===== src/rtl/adc_reader_pkg.sv =====
// Shared types and constants for the ADC sample reader: FSM states,
// CSR address map and the packed FIFO entry layout.
package adc_reader_pkg;

    typedef enum logic [2:0] {
        ST_IDLE     = 3'd0,
        ST_START    = 3'd1,
        ST_ENIRQ    = 3'd2,
        ST_WAIT_IRQ = 3'd3,
        ST_READ     = 3'd4,
        ST_CAPTURE  = 3'd5,
        ST_CLEAR    = 3'd6,
        ST_STOP     = 3'd7
    } adc_state_e;

    localparam logic       SEQ_CMD = 1'b0;
    localparam logic [6:0] IER     = 7'h40;
    localparam logic [6:0] ISR     = 7'h41;

    typedef struct packed {
        logic [5:0]  slot;
        logic [11:0] data;
    } sample_entry_t;

endpackage


===== src/rtl/adc_reader_fifo.sv =====
// Synchronous register-based FIFO with occupancy count and full/empty flags.
// Storage is reset so the head output reads zero while empty after reset.
module adc_reader_fifo #(
    parameter int unsigned WIDTH = 18,
    parameter int unsigned DEPTH = 16,
    localparam int unsigned AW   = (DEPTH > 1) ? $clog2(DEPTH) : 1,
    localparam int unsigned CW   = $clog2(DEPTH + 1)
) (
    input  logic             clk_i,
    input  logic             rst_ni,
    input  logic             push_i,
    input  logic [WIDTH-1:0] push_data_i,
    input  logic             pop_i,
    output logic [WIDTH-1:0] pop_data_o,
    output logic [CW-1:0]    count_o,
    output logic             full_o,
    output logic             empty_o
);

    localparam logic [AW-1:0] LAST_PTR = AW'(DEPTH - 1);
    localparam logic [CW-1:0] FULL_CNT = CW'(DEPTH);

    logic [WIDTH-1:0] mem_q [DEPTH];
    logic [AW-1:0]    wr_ptr_q, rd_ptr_q;
    logic [CW-1:0]    count_q;
    logic             push_ok, pop_ok;

    assign full_o     = (count_q == FULL_CNT);
    assign empty_o    = (count_q == '0);
    assign count_o    = count_q;
    assign pop_data_o = mem_q[rd_ptr_q];

    // Gating by flags keeps the count exact on push+pop while full or empty.
    assign push_ok = push_i && !full_o;
    assign pop_ok  = pop_i && !empty_o;

    always_ff @(posedge clk_i or negedge rst_ni) begin
        if (!rst_ni) begin
            for (int unsigned i = 0; i < DEPTH; i++) mem_q[i] <= '0;
            wr_ptr_q <= '0;
            rd_ptr_q <= '0;
            count_q  <= '0;
        end else begin
            if (push_ok) begin
                mem_q[wr_ptr_q] <= push_data_i;
                wr_ptr_q        <= (wr_ptr_q == LAST_PTR) ? '0 : wr_ptr_q + 1'b1;
            end
            if (pop_ok) rd_ptr_q <= (rd_ptr_q == LAST_PTR) ? '0 : rd_ptr_q + 1'b1;
            if (push_ok && !pop_ok)      count_q <= count_q + 1'b1;
            else if (pop_ok && !push_ok) count_q <= count_q - 1'b1;
        end
    end

endmodule


===== src/rtl/adc_sample_reader.sv =====
// Drives an ADC sequencer and sample store over CSR buses, reading one pass
// of NUM_SLOTS samples per end-of-sequence interrupt into a streaming FIFO.
// Optional overrun counter: define ADC_READER_OVERRUN_CNT_EN.
module adc_sample_reader
    import adc_reader_pkg::*;
#(
    parameter int unsigned NUM_SLOTS  = 8,
    parameter int unsigned FIFO_DEPTH = 16,
    parameter logic [2:0]  SEQ_MODE   = 3'd0
) (
    input  logic        clock_clk,
    input  logic        reset_sink_reset_n,
    input  logic        enable,
    output logic        sequencer_csr_address,
    output logic        sequencer_csr_write,
    output logic [31:0] sequencer_csr_writedata,
    output logic [6:0]  sample_store_csr_address,
    output logic        sample_store_csr_read,
    output logic        sample_store_csr_write,
    output logic [31:0] sample_store_csr_writedata,
    input  logic [31:0] sample_store_csr_readdata,
    input  logic        sample_store_irq_irq,
    output logic [11:0] sample_data,
    output logic [5:0]  sample_slot,
    output logic        sample_valid,
    input  logic        sample_ready,
    output logic [15:0] overrun_count
);

    localparam int unsigned   CW        = $clog2(FIFO_DEPTH + 1);
    localparam logic [CW-1:0] MAX_FILL  = CW'(FIFO_DEPTH - NUM_SLOTS);
    localparam logic [5:0]    LAST_SLOT = 6'(NUM_SLOTS - 1);

    adc_state_e    state_q, state_d;
    logic [5:0]    slot_q, slot_d;
    logic          push;
    logic          fifo_empty, fifo_full;
    logic [CW-1:0] fifo_count;
    logic          space_ok;
    sample_entry_t push_entry, head_entry;
    logic          unused_rd;

    assign unused_rd  = ^{sample_store_csr_readdata[31:12], fifo_full};
    assign space_ok   = (fifo_count <= MAX_FILL);
    assign push_entry = '{slot: slot_q, data: sample_store_csr_readdata[11:0]};

    always_ff @(posedge clock_clk or negedge reset_sink_reset_n) begin
        if (!reset_sink_reset_n) begin
            state_q <= ST_IDLE;
            slot_q  <= '0;
        end else begin
            state_q <= state_d;
            slot_q  <= slot_d;
        end
    end

    // Bus outputs decode straight from the state register so reset clears them immediately.
    always_comb begin
        state_d                    = state_q;
        slot_d                     = slot_q;
        push                       = 1'b0;
        sequencer_csr_address      = SEQ_CMD;
        sequencer_csr_write        = 1'b0;
        sequencer_csr_writedata    = '0;
        sample_store_csr_address   = '0;
        sample_store_csr_read      = 1'b0;
        sample_store_csr_write     = 1'b0;
        sample_store_csr_writedata = '0;
        case (state_q)
            ST_IDLE: if (enable) state_d = ST_START;
            ST_START: begin
                sequencer_csr_write     = 1'b1;
                sequencer_csr_writedata = {28'd0, SEQ_MODE, 1'b1};
                state_d                 = ST_ENIRQ;
            end
            ST_ENIRQ: begin
                sample_store_csr_write     = 1'b1;
                sample_store_csr_address   = IER;
                sample_store_csr_writedata = 32'd1;
                state_d                    = ST_WAIT_IRQ;
            end
            ST_WAIT_IRQ: begin
                if (!enable) begin
                    state_d = ST_STOP;
                end else if (sample_store_irq_irq) begin
                    if (space_ok) begin
                        slot_d  = '0;
                        state_d = ST_READ;
                    end else begin
                        state_d = ST_CLEAR;
                    end
                end
            end
            ST_READ: begin
                sample_store_csr_read    = 1'b1;
                sample_store_csr_address = {1'b0, slot_q};
                state_d                  = ST_CAPTURE;
            end
            ST_CAPTURE: begin
                push = 1'b1;
                if (slot_q == LAST_SLOT) begin
                    state_d = ST_CLEAR;
                end else begin
                    slot_d  = slot_q + 6'd1;
                    state_d = ST_READ;
                end
            end
            ST_CLEAR: begin
                sample_store_csr_write     = 1'b1;
                sample_store_csr_address   = ISR;
                sample_store_csr_writedata = 32'd1;
                state_d                    = ST_WAIT_IRQ;
            end
            ST_STOP: begin
                sequencer_csr_write = 1'b1;
                state_d             = ST_IDLE;
            end
            default: state_d = ST_IDLE;
        endcase
    end

    adc_reader_fifo #(
        .WIDTH ($bits(sample_entry_t)),
        .DEPTH (FIFO_DEPTH)
    ) u_fifo (
        .clk_i       (clock_clk),
        .rst_ni      (reset_sink_reset_n),
        .push_i      (push),
        .push_data_i (push_entry),
        .pop_i       (sample_valid && sample_ready),
        .pop_data_o  (head_entry),
        .count_o     (fifo_count),
        .full_o      (fifo_full),
        .empty_o     (fifo_empty)
    );

    assign sample_valid = !fifo_empty;
    assign sample_data  = head_entry.data;
    assign sample_slot  = head_entry.slot;

`ifdef ADC_READER_OVERRUN_CNT_EN
    logic        overrun_evt;
    logic [15:0] overrun_q;

    assign overrun_evt = (state_q == ST_WAIT_IRQ) && enable && sample_store_irq_irq && !space_ok;

    always_ff @(posedge clock_clk or negedge reset_sink_reset_n) begin
        if (!reset_sink_reset_n)                     overrun_q <= '0;
        else if (overrun_evt && (overrun_q != '1))   overrun_q <= overrun_q + 16'd1;
    end

    assign overrun_count = overrun_q;
`else
    assign overrun_count = '0;
`endif

endmodule


===== config.mk =====
export PLATFORM = ihp-sg13g2
export DESIGN_NAME = adc_sample_reader
export DESIGN_NICKNAME = d
export VERILOG_FILES = /design/src/rtl/adc_reader_pkg.sv /design/src/rtl/adc_reader_fifo.sv /design/src/rtl/adc_sample_reader.sv
export SDC_FILE = /design/constraint.sdc
export NUM_CORES = 1
export LEC_CHECK = 0
export BUFFER_PORTS_ARGS = -buffer_cell sg13g2_buf_2
export CAP_MARGIN = 40
export CORE_MARGIN = 35
export CORE_UTILIZATION = 59
export DETAILED_ROUTE_END_ITERATION = 16
export MAX_ROUTING_LAYER = Metal4
export PLACE_DENSITY = 0.82
export SLEW_MARGIN = 20
export SYNTH_ARGS = -nofsm -noshare
export SYNTH_HDL_FRONTEND = slang
export SYNTH_SLANG_ARGS = --single-unit

===== constraint.sdc =====
create_clock -name clock_clk -period 1.95 [get_ports clock_clk]
set_input_delay 0.2925 -clock clock_clk [delete_from_list [all_inputs] [get_ports clock_clk]]
set_output_delay 0.2925 -clock clock_clk [all_outputs]
set_load 0.005 [all_outputs]

==> results of run 1 <==
==> area by class of cell <==
class,count,area [um^2],share of cell area [%]
sequential,310,15200,50.3
multi-input combinational,563,10200,33.7
timing repair buffer,241,2140,7.10
clock buffer,49,2030,6.71
tie,79,573,1.90
inverter,13,72.6,0.240
clock inverter,1,7.26,0.0240
==> power groups by stage <==
stage / clock network [W] / logic, W / registers [W]
floorplan: 0 / 0.00447 / 0.0115
global placement: 0 / 0.00549 / 0.0118
detailed placement: 0 / 0.00557 / 0.0118
CTS: 0.00509 / 0.00562 / 0.0118
global route: 0.00530 / 0.00599 / 0.0119
finish: 0.00508 / 0.00560 / 0.0118
==> metal layers <==
metal | GRT usage [%] | wire length (um)
Metal3 | 13.0 | 22800
Metal5 | - | 0
Metal4 | 0.0835 | 1040
Metal2 | 18.6 | 25500
==> state kept, by name, summed over array words and instances (netlist names) <==
name	count
u_fifo.wr_ptr_q	4
state_q	3
slot_q	6
u_fifo.count_o	5
u_fifo.rd_ptr_q	4
u_fifo.mem_q	288
==> placed cells by master, fill, tap and decap left out, types with 2 or more instances in the layout <==
master and n:
buf_4 5, nor3_1 9, inv_1 12, and2_1 9, nand3_1 6, a21oi_1 24
buf_1 151, mux4_1 77, and3_1 4, nor2_1 14, nand2b_1 7, or2_1 2
buf_16 40, buf_8 23, dfrbpq_1 309, inv_2 2, a21o_1 3, o21ai_1 24
xnor2_1 10, mux2_1 303, nand2_1 35, buf_2 71, tielo 79, nor4_1 2
nor3_2 3, nand4_1 2, nor2b_1 18
==> kinds of logic after synthesis <==
group | Yosys count
buffers and inverters | 200
muxes | 381
and+or+nand+nor | 117
AOI/OAI and AO/OA | 54
other | 1
DFF | 310
xor gates and xnor gates | 11
==> worst max path at each step <==
stage | from | to | cells past startpoint
after floorplan | u_fifo.rd_ptr_q[0]$_DFFE_PN0P_ | sample_data[4] | 7
after global placement | state_q[1]$_DFFE_PN0P_ | u_fifo.mem_q[2]$_DFFE_PN0P_ | 6
after detailed placement | state_q[1]$_DFFE_PN0P_ | u_fifo.mem_q[158]$_DFFE_PN0P_ | 6
after CTS | u_fifo.rd_ptr_q[0]$_DFFE_PN0P_ | sample_slot[1] | 5
after global routing | u_fifo.rd_ptr_q[2]$_DFFE_PN0P_ | sample_data[7] | 6
final | u_fifo.rd_ptr_q[0]$_DFFE_PN0P_ | sample_slot[1] | 5
==> worst reg2reg max path, delay by kind of cell, from the launching register on <==
kind,cells,stage delay (ns)
AND/OR/NAND/NOR,3,0.84
flip-flops,1,0.26
buffers and inverters,1,0.20
AO/OA/AOI/OAI,1,0.13
multiplexers,1,0.17
==> repair_timing <==
action | CTS | global route
pin swaps | 0 | 1
resized for setup | 2 | 2
hold endpoints to repair | 0 | 0
setup endpoints to repair | 2 | 4
==> through the flow <==
| step | instances | hold slack [ns] | setup WS [ns] |
|---|---|---|---|
| 2_1_floorplan | 1152 | 0.298 | 0.530 |
| 3_3_place_gp | 1205 | 0.308 | 0.259 |
| 3_5_place_dp | 1206 | 0.310 | 0.246 |
| 4_1_cts | 1256 | 0.173 | 0.0260 |
| 5_1_grt | 1256 | 0.167 | 0.00666 |
| 6_report | 1256 | 0.191 | 0.127 |
==> synth_stat cells <==
master	number	area [um^2]
a21o_1	3	38.1
a21oi_1	24	218
a21oi_2	1	14.5
a221oi_1	1	14.5
a22oi_1	1	10.8
and2_1	9	81.6
and3_1	4	50.8
buf_1	138	1000
buf_16	2	90.7
buf_2	7	63.5
buf_4	2	29.0
buf_8	38	896
dfrbpq_1	310	15200
inv_1	12	65.3
inv_2	1	7.26
mux2_1	303	5500
mux2_2	1	20.0
mux4_1	77	2930
nand2_1	35	254
nand2b_1	7	63.5
nand3_1	6	54.4
nand3b_1	1	12.7
nand4_1	2	21.8
nor2_1	14	102
nor2_2	1	10.9
nor2b_1	18	163
nor2b_2	1	12.7
nor3_1	9	81.6
nor3_2	3	49.0
nor4_1	2	21.8
nor4_2	1	21.8
o21ai_1	24	218
or2_1	2	18.1
or3_1	1	12.7
or3_2	1	14.5
tielo	1	7.26
xnor2_1	10	145
xor2_1	1	14.5
==> results.sh, run 1 <==
export IMPL_peakVddDrop_mv=6.13
export IMPL_postCtsHoldBufs=0
export IMPL_grt_max_degree=9
export IMPL_timing_fmax_ghz=0.548
export IMPL_gr_total_overflow=0
export IMPL_die_area_um2=81800
export IMPL_antenna_found_initial=0
export IMPL_drc=0
export IMPL_io_pins=147
export IMPL_r2r_end="u_fifo.mem_q[155]$_DFFE_PN0P_"
export IMPL_cpPeakStageDelay_ns=0.26
export IMPL_cts_setup_buffers=0
export IMPL_synth_comb_area_leader="multiplexers"
export IMPL_dr_total_vias=8641
export IMPL_synth_cells=1074
export IMPL_fillCellCount=1867
export IMPL_routed_wirelength_mm=49.4
export IMPL_hpwlAfterDp_mm=37.1
export IMPL_ys_seq_elements=310
export IMPL_timing_rr_start="u_fifo.count_o[2]$_DFFE_PN0P_"
export IMPL_max_slew_margin_pct=84.0
export IMPL_fp_row_count=56
export IMPL_die_h_um=286
export IMPL_cts_tree="done"
export IMPL_cellLeakagePower_nw=1220
export IMPL_required_ns=1.66
export IMPL_clkSinkCount=310
export IMPL_place_area_um2=28100
export IMPL_die_width_um=286
export IMPL_clockBufferDepth=3
export IMPL_layout_min_cycle_time_ns=1.82
export IMPL_syn_mean_instance_area_um2=25.6
export IMPL_cts_root_buf="buf_8"
export IMPL_grt_first_pass_wirelength_mm=73.6
export IMPL_antenna_left=0
export IMPL_slowest_stage="mux4_1"
export IMPL_pwr_share_clk_pct=22.7
export IMPL_drv_slew=0
export IMPL_skew_ns=0.00933
export IMPL_crit_family="buffers and inverters"
export IMPL_setup_viol=0
export IMPL_worst_setup_path_start_kind="flop"
export IMPL_min_path_type="input port to flop"
export IMPL_post_drt_wl_per_cell_um=39.3
export IMPL_clkLatencyLatePin_ns=0.30
export IMPL_synth_xor_area_share_pct=0.580
export IMPL_drv_fanout=0
export IMPL_cts_made_buffers=48
export IMPL_power_w=0.0224
export IMPL_area_delta_synth_final_pct=9.68
export IMPL_postLayoutCoreUtil_pct=66.2
export IMPL_tns_ns=0
export IMPL_gp_congestion=0.694
export IMPL_synth_seq_area_share_pct=55.2
export IMPL_netSwitchingFraction_pct=20.8
export IMPL_power_internal_w=0.0178
export IMPL_hold_violations=0
export IMPL_rsz0062_at_grt="no"
export IMPL_final_cell_area_um2=30200
export IMPL_muxShareOfSynthArea_pct=30.7
export IMPL_antenna_diode_count=0
export IMPL_end_kind="output pin"
export IMPL_fin_crit_sh_pct=93.5
export IMPL_path_class="flop to output pin"
export IMPL_synthSimpleGateAreaFrac_pct=3.80
export IMPL_max_cap_violations=0
export IMPL_drive_above_1_share_pct=12.0
export IMPL_outcome="finished, final reports clean"
export IMPL_powerDensity_nw_per_um2=743
export IMPL_grtUsageTotal_pct=10.7
export IMPL_taps=0
export IMPL_rrSetupSlack_ns=0.23
export IMPL_fp_coreArea_um2=45600
export IMPL_netSwitchingPower_w=0.00468
export IMPL_hold_end="u_fifo.mem_q[278]$_DFFE_PN0P_"
export IMPL_grt_pass1_vias=9421
export IMPL_crit_fanout=8
export IMPL_p_seq_share_pct=52.4
export IMPL_htreeDepth=3
export IMPL_arrival_ns=1.53
export IMPL_ys_types=38
export IMPL_path_common_cell="buf_2"
export IMPL_drt_iter0_drc=427
export IMPL_cts_clk_slew_worst_paths_ns=0.03
export IMPL_synth_area_um2=27500
export IMPL_p_comb_share_pct=24.9
export IMPL_port_buffer_count=47
export IMPL_viasPerCell=6.88
export IMPL_drtPass1Iterations=5
export IMPL_finalNetCount=1293
export IMPL_hold_depth=2
export IMPL_path_cells="buf_2, buf_2, mux4_1, mux4_1, buf_2"
export IMPL_start_util_pct=60.3
export IMPL_hold_start="sample_store_csr_readdata[8]"
export IMPL_synth_compound_area_share_pct=1.87
export IMPL_tightest_slew_ns=0.402
export IMPL_yosysWarnings=1
export IMPL_rr_worst_depth=6
export IMPL_crit_buf_inv=3
No activity file was read; power rests on OpenSTA's default activity.
==> inputs of run 2 (changes only) <==
--- a/config.mk
+++ b/config.mk
@@ -8,10 +8,10 @@
 export BUFFER_PORTS_ARGS = -buffer_cell sg13g2_buf_2
 export CAP_MARGIN = 40
 export CORE_MARGIN = 35
-export CORE_UTILIZATION = 59
+export CORE_UTILIZATION = 60
 export DETAILED_ROUTE_END_ITERATION = 16
 export MAX_ROUTING_LAYER = Metal4
-export PLACE_DENSITY = 0.82
+export PLACE_DENSITY = 0.83
 export SLEW_MARGIN = 20
 export SYNTH_ARGS = -nofsm -noshare
 export SYNTH_HDL_FRONTEND = slang
==> constraint.sdc (replaced) <==
create_clock -name clock_clk -period 2.23 [get_ports clock_clk]
set_input_delay 0.3345 -clock clock_clk [delete_from_list [all_inputs] [get_ports clock_clk]]
set_output_delay 0.3345 -clock clock_clk [all_outputs]
set_load 0.005 [all_outputs]
==> results.sh, run 2 (synthesized netlist as in run 1, its figures left out) <==
export IMPL_viasPerCell=6.89
export IMPL_use_metal4_pct=0.105
export IMPL_io_pins=147
export IMPL_fp_row_count=55
export IMPL_rsz0062_at_grt="no"
export IMPL_cts_tree="done"
export IMPL_final_common_cell="dfrbpq_1"
export IMPL_cts_clk_slew_worst_paths_ns=0.02
export IMPL_tns_ns=0
export IMPL_area_delta_synth_final_pct=8.52
export IMPL_crit_buf_inv=2
export IMPL_skew_ns=0.00812
export IMPL_cts_resized_gates=0
export IMPL_end_kind="output pin"
export IMPL_crit_fanout=8
export IMPL_drv_fanout=0
export IMPL_grt_max_degree=9
export IMPL_regMostFlops="u_fifo.mem_q"
export IMPL_grtUsagemetal3_pct=13.4
export IMPL_clockBufferDepth=3
export IMPL_grt_pass1_vias=9419
export IMPL_grtUsageTotal_pct=10.8
export IMPL_slowest_stage="buf_1"
export IMPL_start_util_pct=61.8
export IMPL_cpPeakStageDelay_ns=0.37
export IMPL_max_cap_violations=0
export IMPL_cts_made_buffers=48
export IMPL_drv_slew=0
export IMPL_arrival_ns=1.71
export IMPL_layout_min_cycle_time_ns=2.04
export IMPL_fin_crit_sh_pct=91.7
export IMPL_post_drt_wl_per_cell_um=39.8
export IMPL_setup_viol=0
export IMPL_largest_register_ffs=288
export IMPL_die_width_um=284
export IMPL_die_h_um=284
export IMPL_dr_total_vias=8504
export IMPL_outcome="finished, final reports clean"
export IMPL_antenna_diode_count=0
export IMPL_fp_coreArea_um2=44500
export IMPL_timing_fmax_ghz=0.489
export IMPL_min_path_type="input port to flop"
export IMPL_hold_violations=0
export IMPL_path_cells="buf_1, mux4_1, nor2b_1, a21oi_1, o21ai_1, buf_2"
export IMPL_tightest_slew_ns=0.528
export IMPL_hpwlAfterDp_mm=36.4
export IMPL_antenna_found_initial=0
export IMPL_cts_setup_buffers=0
export IMPL_drc=0
export IMPL_powerDensity_nw_per_um2=654
export IMPL_drt_iter0_drc=401
export IMPL_htreeDepth=3
export IMPL_place_ws_ns=0.287
export IMPL_path_class="flop to output pin"
export IMPL_crit_family="buffers and inverters"
export IMPL_antenna_left=0
export IMPL_gr_total_overflow=0
export IMPL_port_buffer_count=47
export IMPL_die_area_um2=80700
export IMPL_postLayoutCoreUtil_pct=67.1
export IMPL_peakVddDrop_mv=7.08
export IMPL_drive_above_1_share_pct=11.3
export IMPL_taps=0
export IMPL_worst_setup_path_start_kind="flop"
export IMPL_clkLatencyLatePin_ns=0.30
export IMPL_rrSetupSlack_ns=0.25
export IMPL_required_ns=1.90
export IMPL_metal2_usage_pct=18.3
export IMPL_grt_first_pass_wirelength_mm=73.5
export IMPL_finalWorstSetupSlack_ns=0.186
export IMPL_busiest_layer="Metal2"
export IMPL_postCtsHoldBufs=0
export IMPL_final_cells=1235
export IMPL_max_slew_margin_pct=78.9
export IMPL_gp_congestion=0.686
export IMPL_routed_wirelength_mm=49.1
export IMPL_clkSinkCount=310
export IMPL_cts_root_buf="buf_8"
export IMPL_finalNetCount=1272
export IMPL_cellLeakagePower_nw=1170
export IMPL_most_common_layout_cells="310 x dfrbpq_1, 303 x mux2_1, 140 x buf_1"
export IMPL_dp_cells=1185
export IMPL_drtPass1Iterations=5
-- run 2: changes by cell type in the layout (fill, tap and decap cells not counted), sizes merged --
cell | before | now
buf | 290 | 269
-- run 2: where the power goes --
part | internal, W | total, W | switching (W)
Combinational | 0.00291 | 0.00480 | 0.00189
Clock | 0.00290 | 0.00443 | 0.00154
Sequential | 0.00965 | 0.0103 | 0.000635
Total | 0.0155 | 0.0195 | 0.00407
-- run 2: final cells by class --
type	instances	area (um^2)
fillers	1795	14600
repair buffers	220	1830
clock buffers	49	2030
multi-input cells	563	10200
tie cells	79	573
clock inverters	1	7.26
inverters	13	72.6
flip-flops and latches	310	15200
-- run 2: worst paths after layout --
kind | from | to | depth (start not counted)
min in group asynchronous | reset_sink_reset_n | u_fifo.mem_q[104]$_DFFE_PN0P_ | 1
max in group asynchronous | reset_sink_reset_n | u_fifo.mem_q[44]$_DFFE_PN0P_ | 4
setup / recovery | u_fifo.rd_ptr_q[0]$_DFFE_PN0P_ | sample_data[1] | 6
hold reg to reg | u_fifo.mem_q[41]$_DFFE_PN0P_ | u_fifo.mem_q[41]$_DFFE_PN0P_ | 1
setup reg to reg | state_q[1]$_DFFE_PN0P_ | u_fifo.mem_q[149]$_DFFE_PN0P_ | 6
hold / removal | sample_store_csr_readdata[5] | u_fifo.mem_q[221]$_DFFE_PN0P_ | 2
-- run 2: per-stage QoR --
stage	hold WS (ns)	total power, W	area (um^2)
global placement	0.308	0.0150	27800
finish	0.238	0.0195	29900
detailed placement	0.309	0.0151	27800
floorplan	0.298	0.0140	28100
CTS	0.218	0.0196	29900
global route	0.210	0.0202	29900
-- run 2: metal layers --
metal / share of wire [%] / routed length [um]
Metal4: 2.5 / 1210
Metal2: 51 / 24800
Metal3: 47 / 23100
Metal5: 0 / 0
==> inputs of run 3 (changes only) <==
--- a/config.mk
+++ b/config.mk
@@ -8,10 +8,9 @@
 export BUFFER_PORTS_ARGS = -buffer_cell sg13g2_buf_2
 export CAP_MARGIN = 40
 export CORE_MARGIN = 35
-export CORE_UTILIZATION = 60
+export CORE_UTILIZATION = 44
 export DETAILED_ROUTE_END_ITERATION = 16
 export MAX_ROUTING_LAYER = Metal4
-export PLACE_DENSITY = 0.83
 export SLEW_MARGIN = 20
 export SYNTH_ARGS = -nofsm -noshare
 export SYNTH_HDL_FRONTEND = slang
==> results.sh, run 3 (synthesized netlist as in run 1, its figures left out) <==
export IMPL_cts_tree="done"
export IMPL_end_kind="output pin"
export IMPL_gp_congestion=0.641
export IMPL_io_pins=147
export IMPL_cts_clk_slew_worst_paths_ns=0.03
export IMPL_clkSinkCount=310
export IMPL_wl_metal4_um=560
export IMPL_cts_resized_gates=0
export IMPL_arrival_ns=1.71
export IMPL_outcome="finished, final reports clean"
export IMPL_fp_coreArea_um2=61300
export IMPL_die_h_um=320
export IMPL_largest_register_ffs=288
export IMPL_clkLatencyLatePin_ns=0.31
export IMPL_setup_viol=0
export IMPL_gr_total_overflow=0
export IMPL_hold_start="sample_store_csr_readdata[4]"
export IMPL_grt_max_degree=9
export IMPL_grtUsageTotal_pct=8.98
export IMPL_hold_violations=0
export IMPL_rr_worst_depth=6
export IMPL_min_path_type="input port to flop"
export IMPL_required_ns=1.90
export IMPL_fin_crit_sh_pct=91.6
export IMPL_finalNetCount=1283
export IMPL_drv_slew=0
export IMPL_grt_first_pass_wirelength_mm=76.4
export IMPL_hold_depth=2
export IMPL_dp_cells=1196
export IMPL_timing_rr_start="u_fifo.count_o[2]$_DFFE_PN0P_"
export IMPL_powerDensity_nw_per_um2=653
export IMPL_viasPerCell=6.85
export IMPL_r2r_end="u_fifo.mem_q[223]$_DFFE_PN0P_"
export IMPL_max_slew_margin_pct=80.2
export IMPL_post_drt_wl_per_cell_um=41.6
export IMPL_peakVddDrop_mv=6.14
export IMPL_wl_metal2_mm=26.6
export IMPL_worst_setup_path_start_kind="flop"
export IMPL_path_class="flop to output pin"
export IMPL_dr_total_vias=8542
export IMPL_taps=0
export IMPL_crit_fanout=8
export IMPL_hold_slack_ns=0.232
export IMPL_drtPass1Iterations=4
export IMPL_wl_metal3_mm=24.8
export IMPL_area_delta_synth_final_pct=9.22
export IMPL_die_area_um2=102000
export IMPL_drive_above_1_share_pct=12.3
export IMPL_start_util_pct=44.9
export IMPL_cts_setup_buffers=0
export IMPL_layout_min_cycle_time_ns=2.04
export IMPL_timing_fmax_ghz=0.490
export IMPL_fp_row_count=65
export IMPL_port_buffer_count=47
export IMPL_routed_wirelength_mm=51.9
export IMPL_rrSetupSlack_ns=0.26
export IMPL_drc=0
export IMPL_cellLeakagePower_nw=2190
export IMPL_fillCellCount=3208
export IMPL_most_common_layout_cells="310 x dfrbpq_1, 303 x mux2_1, 138 x buf_1"
export IMPL_max_cap_violations=0
export IMPL_final_common_cell="dfrbpq_1"
export IMPL_skew_ns=0.00815
export IMPL_die_width_um=320
export IMPL_rsz0062_at_grt="no"
export IMPL_cts_root_buf="buf_8"
export IMPL_antenna_left=0
export IMPL_drt_iter0_drc=354
export IMPL_drv_fanout=0
export IMPL_clockBufferDepth=3
export IMPL_regMostFlops="u_fifo.mem_q"
export IMPL_hpwlAfterDp_mm=38.6
export IMPL_seqCellArea_um2=15200
export IMPL_htreeDepth=3
export IMPL_antenna_found_initial=1
export IMPL_final_cells=1247
export IMPL_tns_ns=0
export IMPL_hold_end="u_fifo.mem_q[58]$_DFFE_PN0P_"
export IMPL_grt_pass1_vias=9666
export IMPL_postCtsHoldBufs=0
export IMPL_tightest_slew_ns=0.497
export IMPL_multiInputGateArea_um2=10200
export IMPL_cts_made_buffers=48
==> run 3: changes by cell type in the layout (fill, tap and decap cells not counted), sizes merged <==
cell and delta:
antennanp +1, buf +11
==> run 3: area by class of cell <==
cell class                      instances  share of cell area [%]
Sequential cell                       310                    50.5
Multi-Input combinational cell        563                    33.8
Clock buffer                           49                    6.74
Timing Repair Buffer                  231                    6.70
Tie cell                               79                    1.91
Inverter                               13                   0.241
Clock inverter                          1                  0.0241
Antenna cell                            1                  0.0181
==> run 3: routing by layer <==
layer	vias up	part of all wire [%]	global-route usage, %
Metal5	-	0	-
Metal4	0	1.1	0.0656
Metal3	57	48	11.3
Metal2	4131	51	15.0
Metal1	4354	-	-
==> run 3: power breakdown <==
| part | internal [W] | switching, W |
|---|---|---|
| Clock | 0.00290 | 0.00159 |
| Combinational | 0.00296 | 0.00188 |
| Sequential | 0.00965 | 0.000656 |
==> run 3: stage by stage <==
step | power [W] | utilization, % | worst slack [ns] | area [um^2]
2_1_floorplan | 0.0140 | - | 0.768 | 28100
3_3_place_gp | 0.0152 | 45.7 | 0.307 | 28000
5_1_grt | 0.0203 | 49.0 | 0.0288 | 30100
3_5_place_dp | 0.0152 | 45.7 | 0.269 | 28000
4_1_cts | 0.0197 | 49.0 | 0.125 | 30100
6_report | 0.0196 | 49.0 | 0.187 | 30100
==> run 3: worst max path at each step <==
stage	from	to	slack, ns	depth (start not counted)
after floorplan	u_fifo.rd_ptr_q[0]$_DFFE_PN0P_	sample_data[4]	0.77	7
after global placement	u_fifo.count_o[2]$_DFFE_PN0P_	u_fifo.mem_q[230]$_DFFE_PN0P_	0.31	6
after detailed placement	u_fifo.count_o[2]$_DFFE_PN0P_	u_fifo.mem_q[226]$_DFFE_PN0P_	0.27	6
after CTS	u_fifo.rd_ptr_q[0]$_DFFE_PN0P_	sample_data[10]	0.13	8
after global routing	u_fifo.rd_ptr_q[0]$_DFFE_PN0P_	sample_data[10]	0.03	8
final	u_fifo.rd_ptr_q[0]$_DFFE_PN0P_	sample_data[10]	0.19	8
==> run 3: worst max-delay path, stage by stage (launching register included) <==
cell and delay, ns:
dfrbpq_1 0.31, buf_8 0.17, buf_2 0.18, buf_8 0.14, mux4_1 0.23, mux2_1 0.12
nand2_1 0.06, o21ai_1 0.07, buf_2 0.11
